<file path="src/rtl/pwm_motor_drive.sv">
// rtl/pwm_motor_drive.sv - sign-magnitude PWM driver for one H-bridge channel
// Commands are captured on a strobe and applied only at period boundaries.
module pwm_motor_drive #(
   parameter int W        = 15,
   parameter int PB       = 10,
   parameter int PERIOD   = 1000,
   parameter int MAX_DUTY = 950,
   parameter int DEADTIME = 20
) (
   input  logic          clk,
   input  logic          reset,
   input  logic [W:0]    u_in,
   input  logic          u_valid,
   input  logic          enable,
   output logic          pwm_a,
   output logic          pwm_b,
   output logic          dir,
   output logic [PB-1:0] duty,
   output logic          sat,
   output logic          period_start
);

   localparam int DW = (DEADTIME > 1) ? $clog2(DEADTIME) : 1;
   localparam int CW = (W + 1 > 32) ? W + 1 : 32;
   localparam logic [CW-1:0] MAXW  = CW'(MAX_DUTY);
   localparam logic [PB-1:0] MAXD  = PB'(MAX_DUTY);
   localparam logic [PB-1:0] LAST  = PB'(PERIOD - 1);
   localparam logic [DW-1:0] DLAST = DW'(DEADTIME - 1);

   typedef enum logic {DRIVE, DEAD} state_t;

   state_t        state, state_n;
   logic [PB-1:0] cnt, cnt_n, cnt_inc, duty_n, eff;
   logic [W:0]    pending, pending_n, mag;
   logic [CW-1:0] magw;
   logic [DW-1:0] deadcnt, deadcnt_n;
   logic          dir_n, sat_n, pwm_a_n, pwm_b_n, ps_n;
   logic          over, reverse, active, at_last;

   // Unsigned magnitude in W+1 bits, so the most negative command maps to 2^W.
   always_comb begin
      mag     = pending[W] ? -pending : pending;
      magw    = CW'(mag);
      over    = magw > MAXW;
      eff     = over ? MAXD : magw[PB-1:0];
      reverse = (|pending) && (pending[W] != dir);
      active  = cnt < duty;
      at_last = cnt == LAST;
      cnt_inc = at_last ? '0 : cnt + 1'b1;
   end

   always_comb begin
      state_n   = state;
      cnt_n     = cnt;
      duty_n    = duty;
      dir_n     = dir;
      sat_n     = sat;
      deadcnt_n = deadcnt;
      pending_n = u_valid ? u_in : pending;
      pwm_a_n   = 1'b0;
      pwm_b_n   = 1'b0;
      ps_n      = (state == DRIVE) && (cnt == '0);
      if (!enable) begin
         state_n   = DRIVE;
         cnt_n     = cnt_inc;
         duty_n    = '0;
         sat_n     = 1'b0;
         deadcnt_n = '0;
      end else begin
         case (state)
            DRIVE: begin
               pwm_a_n = active & ~dir;
               pwm_b_n = active & dir;
               cnt_n   = cnt_inc;
               if (at_last) begin
                  if (reverse) begin
                     state_n   = DEAD;
                     duty_n    = '0;
                     deadcnt_n = '0;
                  end else begin
                     duty_n = eff;
                     sat_n  = over;
                  end
               end
            end
            DEAD: begin
               cnt_n     = '0;
               deadcnt_n = deadcnt + 1'b1;
               // Pending is re-evaluated here; a cancelled reversal keeps dir.
               if (deadcnt == DLAST) begin
                  state_n = DRIVE;
                  if (reverse) dir_n = ~dir;
                  duty_n = eff;
                  sat_n  = over;
               end
            end
            default: state_n = DRIVE;
         endcase
      end
   end

   always_ff @(posedge clk) begin
      if (reset) begin
         state        <= DRIVE;
         cnt          <= '0;
         pending      <= '0;
         deadcnt      <= '0;
         duty         <= '0;
         dir          <= 1'b0;
         sat          <= 1'b0;
         pwm_a        <= 1'b0;
         pwm_b        <= 1'b0;
         period_start <= 1'b0;
      end else begin
         state        <= state_n;
         cnt          <= cnt_n;
         pending      <= pending_n;
         deadcnt      <= deadcnt_n;
         duty         <= duty_n;
         dir          <= dir_n;
         sat          <= sat_n;
         pwm_a        <= pwm_a_n;
         pwm_b        <= pwm_b_n;
         period_start <= ps_n;
      end
   end

endmodule
</file>
<file path="config.mk">
export PLATFORM = asap7
export DESIGN_NAME = pwm_motor_drive
export DESIGN_NICKNAME = d
export VERILOG_FILES = /design/src/rtl/pwm_motor_drive.sv
export SDC_FILE = /design/constraint.sdc
export NUM_CORES = 1
export LEC_CHECK = 0
export BUFFER_PORTS_ARGS = -buffer_cell BUFx2_ASAP7_75t_R
export CELL_PAD_IN_SITES_DETAIL_PLACEMENT = 1
export CELL_PAD_IN_SITES_GLOBAL_PLACEMENT = 2
export CORE_MARGIN = 1.5
export CORE_UTILIZATION = 36
export CORNER = WC
export DETAILED_ROUTE_END_ITERATION = 6
export PLACE_DENSITY_LB_ADDON = 0.1
export RECOVER_POWER = 100
export SYNTH_ARGS = -nofsm -noshare
export SYNTH_HDL_FRONTEND = slang
export SYNTH_SLANG_ARGS = --single-unit
</file>
<file path="constraint.sdc">
# times in ps, capacitances in fF
create_clock -name clk -period 720 [get_ports clk]
set_input_delay 108 -clock clk [delete_from_list [all_inputs] [get_ports clk]]
set_output_delay 108 -clock clk [all_outputs]
set_load 1 [all_outputs]
</file>
==> impl_metrics.yaml, run 1 <==
run_status:
  outcome: "finished, final reports clean"
detailed_routing:
  viasPerCell: 6.50
  dr.first_iter.drc_count: 71
  wl_per_cell_um: 1.87
  drc: 0
  ant_nets: 0
  routed_wl_um: 738
  num_vias: 2562
  first_pass_iters: 3
sta:
  slew_headroom_pct: 35.5
  skew_ps: 9.05
  hold_ws_ps: 62.1
  hold_viol: 0
  fin_crit_sh_pct: 72.5
  tightest_slew_ps: 207
  setup_viol: 0
  maxSlewViolCount: 0
  rsz0062_at_grt: "false"
  fmax_mhz: 1910
  min_period_ps: 522
  tns_ps: 0
  setup_slack_ps: 198
setup_path:
  critPathMaxFanout: 12
  cp-end-kind: "register"
  cp_slowest_cell: "DFFHQNx1"
  arrival_ps: 583
  startpoint_type: "register"
  slowest_delay_ps: 148
  crit_chain: "INVx1, OR5x1, OA21x2, AO21x1, OR4x1, AOI21x1"
  worstSetupPathType: "register to register"
  cp.required_ps: 781
synthesis:
  yosysWarnings: 1
  ys_seq_elements: 47
  syn-num-nets: 336
  synthFlopType: "DFFHQNx1"
  syn_inst: 316
  ys_seq_area_share_pct: 34.4
  yosysUniqueCellTypes: 36
  syn_area_per_cell_um2: 0.126
  synth_area_um2: 39.9
  async_flop_share_pct: 0
layout:
  drive_gt1_share_pct: 37.7
  fillers: 687
  final_nets: 339
  area_growth_pct: 4.06
  num_antenna_cells: 0
power:
  combPwrFrac_pct: 16.3
  p_sw_share_pct: 26.5
  power_leakage_uw: 0.500
  switchingPower_uw: 28.6
  p_per_area_nw_per_um2: 2600
  p_int_uw: 78.7
  peakVddDrop_mv: 0.777
  seqPwrFrac_pct: 60.8
  power_uw: 108
  power_frac_clock_pct: 22.9
grt:
  grt_pass1_vias: 2495
  grt-ovfl-total: 0
  grt_start_max_net_pins: 33
  grt_pass1_wl_um: 1200
  track_usage_pct: 5.08
place:
  io_buffers: 34
  pre_cts_slack_ps: 216
  gp_congestion: 0.511
  hpwlAfterDp_um: 572
clocking:
  clkSlewWorstSetupHoldPaths_ps: 62
  cts.path.max_buffers: 2
  htreeDepth: 2
  cts_made_buffers: 5
  cts_tree: "built"
  ctsResizeCount: 0
  cts_hold_repair.buffers: 0
  clock_latency_ps: 84
  cts_sinks: 47
  ctsRootBufferMaster: "BUFx2"
  post-cts-setup-buffers: 0
floorplan:
  die_y_um: 13.5
  ioPinCount: 35
  row_count: 38
  initial_core_util_pct: 37.1
  coreArea_um2: 107
  fp.dieArea_um2: 183
  dieWidth_um: 13.5
hold_path:
  hold_class: "input pin to register"
flow_run:
  maxCapViolCount: 0
[final timing paths]
path	startpoint	endpoint	slack [ps]	cells after the start
worst min-delay path	u_in[1]	pending[1]	62	2
worst min register to register	deadcnt[4]	deadcnt[4]	106	2
worst max register to register	state	duty[0]	198	6
worst max-delay path	state	duty[0]	198	6
[routing by layer]
layer | part of all wire, % | global-route usage [%] | wire length [um] | vias up
M7 | 0 | 0 | 0 | -
M6 | 0 | 0 | 0 | 0
M5 | 3.1 | 1.71 | 23 | 0
M4 | 4.2 | 1.75 | 31 | 24
M3 | 48 | 10.2 | 355 | 67
M2 | 44 | 11.1 | 328 | 1387
M1 | - | - | - | 1084
[flip-flops by register name, summed over array words and instances (netlist names)]
name,flops
pwm_a,1
deadcnt,5
sat,1
period_start,1
dir,1
state,1
duty,10
pwm_b,1
pending,16
cnt,10
[synth_stat cells (2+ instances only)]
master,count,area share (%)
AND2x4,2,0.73
BUFx6f,4,1.5
AND5x1,6,1.8
OR2x2,5,1.1
AND4x1,4,1.0
NOR2x1,9,2.0
DFFHQNx1,47,34
OA211x2,26,7.6
AND3x1,13,2.9
OA21x2,9,2.3
AO21x1,14,3.1
AOI211x1,3,1.3
OR4x1,11,2.8
OR3x1,13,2.9
AOI21x1,6,1.8
OAI21x1,6,1.8
XOR2x2,7,2.8
XNOR2x2,7,2.8
AO221x1,2,0.73
OA222x2,2,0.88
AND4x2,2,0.59
NAND2x1,35,7.7
BUFx2,28,5.1
AND2x2,15,3.3
INVx1,25,2.7
BUFx3,5,1.1
[power groups by stage]
stage / sequential (uW) / clock, uW / combinational, uW
2_1_floorplan: 66.9 / 0 / 18.2
3_3_place_gp: 68.1 / 0 / 17.7
3_5_place_dp: 68.1 / 0 / 17.7
4_1_cts: 65.6 / 25.9 / 17.7
5_1_grt: 65.9 / 27.3 / 18.6
6_report: 65.5 / 24.7 / 17.5
[final cells by class]
cell class / instances / area, um2 / share of cell area, %
well taps: 76 / 2.22 / 5.34
repair buffers: 35 / 2.55 / 6.15
multi-input cells: 204 / 21.4 / 51.6
clock buffers: 6 / 0.437 / 1.05
inverters: 26 / 1.15 / 2.78
flip-flops and latches: 47 / 13.7 / 33.0
[cell families (layout without fill, tap and decap cells)]
family / after synthesis / after routing / synth area share, %
adders and majority gates: 1 / 1 / 0.329
AOI/OAI and AO/OA: 71 / 71 / 20.6
buffers and inverters: 65 / 67 / 11.5
and+or+nand+nor: 118 / 118 / 27.5
DFF: 47 / 47 / 34.4
xor gates and xnor gates: 14 / 14 / 5.63
[critical path, delay by kind of cell, from the launching register on]
kind	cells	cell delay, ps
AO/OA/AOI/OAI	3	130
buffers and inverters	1	80
flip-flops	1	148
AND/OR/NAND/NOR	2	140
[cells in the final DEF, fill, tap and decap left out]
| cell | count |
|---|---|
| OA211x2 | 26 |
| INVx1 | 25 |
| NAND2x1 | 35 |
| AOI211x1 | 3 |
| OA21x2 | 9 |
| XNOR2x2 | 7 |
| NOR2x1 | 9 |
| DFFHQNx1 | 47 |
| AND3x1 | 13 |
| AO22x1 | 1 |
| AO221x1 | 2 |
| OA222x2 | 2 |
| OR4x1 | 11 |
| OR3x1 | 14 |
| OR2x2 | 5 |
| INVx2 | 1 |
| AND4x2 | 2 |
| MAJx2 | 1 |
| AND4x1 | 4 |
| AND5x1 | 6 |
| OR5x1 | 1 |
| AO21x1 | 15 |
| AOI21x1 | 6 |
| AND2x2 | 17 |
| XOR2x2 | 7 |
| OR5x2 | 1 |
| OAI21x1 | 6 |
| AO31x2 | 1 |
| BUFx2 | 41 |
[stage by stage]
stage | utilization [%] | cells | area [um2]
final | 38.6 | 394 | 41.5
after global placement | 38.3 | 388 | 41.2
after floorplan | - | 316 | 39.9
after detailed placement | 38.3 | 388 | 41.2
after global routing | 38.6 | 394 | 41.5
after CTS | 38.7 | 394 | 41.6
No activity file was read; power rests on OpenSTA's default activity.
==> run 2, diff against run 1 <==
Settings changed: ABC_AREA from default to 1, CORE_UTILIZATION 36 to 34.
Clock period 720 ps to 440 ps, I/O delays scaled along.
==> run 2 against run 1 <==
First-iteration DRC count is 14% lower. Area after synthesis is 5.1% higher. Synthesized cell count is 9.8% higher. Non-clock buffer count is 30 higher. Largest cell class unchanged. Via count is 11% higher. Critical path depth is 4 higher. Core utilization is 2.2 points higher. Cell area is 17% higher. Critical path type unchanged. Power is 85% higher.
==> impl_metrics.yaml, run 2 <==
run_status:
  outcome: "finished, final reports clean"
synthesis:
  syn-num-nets: 367
  yosysUniqueCellTypes: 35
  synth_area_leaders: "DFFHQNx1, NAND2x1, AOI21x1, OA21x2, INVx1"
  synth_commonest_cells: "INVx1, NAND2x1, DFFHQNx1, AOI21x1, OA21x2"
  syn_area_per_cell_um2: 0.121
  yosysWarnings: 1
  synth_most_common_cell: "INVx1"
  synth_area_um2: 41.9
  synth_area_leader_cell: "DFFHQNx1"
  syn_inst: 347
  ys_seq_area_share_pct: 32.7
  async_flop_share_pct: 0
  ys_seq_elements: 47
  synthFlopType: "DFFHQNx1"
  yosysTopAreaCellShare_pct: 32.7
layout:
  drive_gt1_share_pct: 36.0
  reg_top3: "pending x16, cnt x10, duty x10"
  final_core_util_pct: 40.8
  fillers: 812
  final_common_cell: "BUFx2"
  area_growth_pct: 16.3
  final_nets: 425
  num_antenna_cells: 0
  largest_reg_flops: 16
  final_cell_mix: "BUFx2, INVx1, NAND2x1, DFFHQNx1"
  largest_register: "pending"
sta:
  fmax_mhz: 2350
  tightest_slew_ps: 201
  rsz0062_at_grt: "true"
  maxSlewViolCount: 0
  tns_ps: 0
  setup_slack_ps: 15.3
  skew_ps: 6.06
  slew_headroom_pct: 37.3
  min_period_ps: 425
  setup_viol: 0
  fin_crit_sh_pct: 96.5
  hold_ws_ps: 8.38
  hold_viol: 0
power:
  peakVddDrop_mv: 1.84
  power_leakage_uw: 0.589
  p_per_area_nw_per_um2: 4100
detailed_routing:
  dr.first_iter.drc_count: 61
  wl_per_cell_um: 1.76
  wl_m3_um: 429
  dr.max_layer_used: "M5"
  drc: 0
  m2Wirelength_um: 369
  viasPerCell: 5.85
  routed_wl_um: 855
  first_pass_iters: 2
  num_vias: 2844
  m4_length_um: 29
  ant_nets: 0
setup_path:
  worstSetupPathType: "register to register"
  critPathMaxFanout: 5
  startpoint_type: "register"
  cp.required_ps: 504
  cp-end-kind: "register"
  arrival_ps: 489
hold_path:
  hold_class: "input pin to register"
floorplan:
  row_count: 40
  initial_core_util_pct: 35.0
  dieWidth_um: 14.1
  coreArea_um2: 120
  fp.dieArea_um2: 199
  ioPinCount: 35
  die_y_um: 14.1
clocking:
  cts_sinks: 47
  cts.path.max_buffers: 2
  cts_made_buffers: 5
  clock_latency_ps: 87
  ctsRootBufferMaster: "BUFx4"
  clkSlewWorstSetupHoldPaths_ps: 43
  cts_tree: "built"
  htreeDepth: 2
place:
  hpwlAfterDp_um: 716
  pre_cts_slack_ps: 2.46
  io_buffers: 34
  gp_congestion: 0.503
grt:
  grt-ovfl-total: 0
  track_usage_pct: 5.55
  grt_start_max_net_pins: 20
  grt_pass1_wl_um: 1400
  grt_pass1_vias: 2864
flow_run:
  maxCapViolCount: 0
run 2: through the flow:
stage	cells	power, uW	cell area [um2]
floorplan	347	142	41.9
global placement	470	149	47.2
detailed placement	470	149	47.2
CTS	479	200	48.1
global route	486	207	48.7
finish	486	200	48.7
run 2: worst paths after layout:
check	startpoint	to	slack [ps]	cells after the start
max reg2reg	pending[1]	duty[0]	15	10
max	pending[1]	duty[0]	15	10
min	u_in[2]	pending[2]	8	2
min reg2reg	sat	sat	103	3
run 2: critical path, stage by stage (launching register included):
cell and delay (ps):
DFFHQNx1 98, NAND2x2 48, BUFx3 39, OAI21x1 14, XOR2x2 56, OAI21x1 20
INVx1 18, OAI21x1 16, AOI21x1 44, NAND3x1 26, AOI21x1 19
run 2: logic make-up after synthesis:
kind of cell / synth area share, %
flip-flops: 32.7
AND/OR/NAND/NOR: 28.4
XOR/XNOR: 4.25
AO/OA/AOI/OAI: 24.3
buffers and inverters: 9.75
adder cells (fa/ha/maj): 0.627
run 2: layout make-up:
cell class | instances | area (um2) | area share, %
Multi-Input combinational cell | 223 | 24.1 | 49.5
Timing Repair Buffer | 65 | 4.91 | 10.1
Clock buffer | 6 | 0.583 | 1.20
Tap cell | 80 | 2.33 | 4.79
Clock inverter | 2 | 0.146 | 0.299
Sequential cell | 47 | 13.7 | 28.1
Inverter | 63 | 2.95 | 6.04
run 2: timing repair:
| action | in CTS | in global routing |
|---|---|---|
| setup endpoints to repair | 4 | 14 |
| hold buffers | 0 | 0 |
| setup buffers | 1 | 7 |
| pin swaps | 0 | 11 |
| resized for setup | 1 | 3 |
run 2: per-layer routing:
metal	vias up	GRT usage, %
M2	1544	11.8
M3	55	11.5
M1	1225	-
M5	0	1.95
M4	20	1.60
M6	0	0
M7	-	0
run 2: report_power, final:
group | switching, uW | internal, uW | total, uW
logic | 22.4 | 18.9 | 41.7
clock network | 33.9 | 19.4 | 53.3
registers | 2.80 | 102 | 105
==> run 3, diff against run 2 <==
Settings changed: CORE_UTILIZATION 34 to 35, CTS_BUF_LIST from default to BUFx8_ASAP7_75t_R.
==> run 3 against run 2 <==
Die area shrank 2.3%. Via count is 0.74% lower. Maximum frequency is 1.2% higher. Critical path type unchanged. Global-route usage is essentially flat. Power is 6.2% higher. Combinational power down 3%. Cell area up 0.12%. Non-clock buffer count down 2. Clock power grew 24%. Register-to-register slack gained 5 ps. Setup slack better by 5.0 ps. Final cell count is 0.41% lower.
==> impl_metrics.yaml, run 3 (synthesized netlist as in run 2, its figures left out) <==
run_status:
  outcome: "finished, final reports clean"
setup_path:
  cp_common_cell: "NOR2x2"
  cp_slowest_cell: "DFFHQNx1"
  worst_r2r_path_depth: 10
  worst_r2r_startpoint: "cnt[1]"
  cp-end-kind: "register"
  startpoint_type: "register"
  arrival_ps: 473
  cp_top_family: "simple AND/OR/NAND/NOR gates"
  reg2reg_slack_ps: 20
  worstSetupPathType: "register to register"
  r2r_end: "cnt[9]"
  cp.required_ps: 493
  crit_chain: "OR2x6, NOR2x2, INVx2, OR3x1, NOR2x2, AND2x4, INVx3, NOR2x2, XOR2x1, AND2x4"
  crit_buf_inv: 2
  slowest_delay_ps: 87
  critPathMaxFanout: 3
power:
  peakVddDrop_mv: 2.06
  combPwrFrac_pct: 19.1
  seqPwrFrac_pct: 49.8
  p_sw_share_pct: 27.7
  p_per_area_nw_per_um2: 4350
  power_leakage_uw: 0.589
  power_frac_clock_pct: 31.1
  p_int_uw: 153
  switchingPower_uw: 58.7
flow_run:
  maxCapViolCount: 0
hold_path:
  holdPathEnd: "pending[2]"
  hold_depth: 2
  min_from: "u_in[2]"
  hold_class: "input pin to register"
layout:
  largest_reg_flops: 16
  final_cell_mix: "BUFx2, INVx1, NAND2x1, DFFHQNx1"
  area_growth_pct: 16.5
  final_nets: 423
  final_common_cell: "BUFx2"
  final_cells: 484
  drive_gt1_share_pct: 35.1
  num_antenna_cells: 0
  largest_register: "pending"
  fillers: 785
  reg_top3: "pending x16, cnt x10, duty x10"
clocking:
  cts.path.max_buffers: 2
  ctsRootBufferMaster: "BUFx8"
  clock_latency_ps: 71
  cts_tree: "built"
  cts_made_buffers: 5
  clkSlewWorstSetupHoldPaths_ps: 28
  cts_sinks: 47
  htreeDepth: 2
grt:
  grt_start_max_net_pins: 20
  grt_pass1_vias: 2847
  track_usage_pct: 5.53
  grt-ovfl-total: 0
  grt_pass1_wl_um: 1400
floorplan:
  row_count: 40
  ioPinCount: 35
  die_y_um: 13.9
  fp.dieArea_um2: 194
  initial_core_util_pct: 35.6
  dieWidth_um: 13.9
  coreArea_um2: 118
place:
  dp.cells: 471
  hpwlAfterDp_um: 711
  io_buffers: 34
  gp_congestion: 0.527
sta:
  setup_viol: 0
  min_period_ps: 420
  fin_crit_sh_pct: 95.4
  fmax_mhz: 2380
  hold_viol: 0
  rsz0062_at_grt: "false"
  slew_headroom_pct: 37.8
  maxSlewViolCount: 0
  tns_ps: 0
  skew_ps: 5.15
  tightest_slew_ps: 199
detailed_routing:
  num_vias: 2823
  ant_nets: 0
  first_pass_iters: 4
  dr.first_iter.drc_count: 42
  viasPerCell: 5.83
  wl_per_cell_um: 1.74
  routed_wl_um: 843
  drc: 0
[run 3: cell count changes in the layout (fill, tap and decap cells not counted), sizes merged]
| cell | delta |
|---|---|
| BUF | -3 |
| INV | +1 |
[run 3: area by class of cell]
class / count / area, um2 / share of cell area, %
Multi-Input combinational cell: 223 / 24.1 / 49.4
Sequential cell: 47 / 13.7 / 28.1
Timing Repair Buffer: 63 / 4.65 / 9.53
Inverter: 63 / 2.93 / 6.01
Tap cell: 80 / 2.33 / 4.78
Clock buffer: 5 / 0.875 / 1.79
Clock inverter: 3 / 0.190 / 0.389
[run 3: power groups by stage]
stage / registers [uW] / clock network, uW / logic (uW)
finish: 106 / 65.9 / 40.5
CTS: 106 / 68.1 / 40.3
detailed placement: 109 / 0 / 40.2
floorplan: 109 / 0 / 32.2
global placement: 109 / 0 / 40.2
global route: 106 / 71.0 / 43.2
[run 3: how the worst max path moves through the flow]
stage | startpoint | endpoint | slack [ps] | cells past startpoint
2_1_floorplan | cnt[0] | cnt[9] | 17 | 10
3_3_place_gp | pending[2] | duty[1] | 12 | 10
3_5_place_dp | pending[2] | duty[5] | 12 | 10
4_1_cts | pending[2] | duty[5] | 10 | 10
5_1_grt | pending[0] | deadcnt[2] | 1 | 10
6_report | cnt[1] | cnt[9] | 20 | 10
[run 3: per-layer routing]
layer,up-vias,GRT usage [%],wire length (um)
M1,1221,-,-
M2,1511,12.0,362
M3,75,11.6,426
M4,16,1.81,37
M5,0,1.27,17
M6,0,0,0
M7,-,0,0
[run 3: what timing repair did]
action                                  in CTS  in global routing
setup buffers                                0                  6
resized for setup                            0                  2
hold buffers                                 0                  0
endpoints found under the setup margin       0                  8
[run 3: stage by stage]
stage               utilization (%)  total power [uW]  hold slack [ps]  setup WS, ps  area (um2)
floorplan                         -               142             83.1          17.4        41.9
global placement               40.2               149              102          11.6        47.3
detailed placement             40.2               149              102          12.5        47.3
CTS                            41.1               214             29.1          9.58        48.4
global route                   41.4               220             27.2          1.46        48.8
finish                         41.4               212             28.9          20.3        48.8
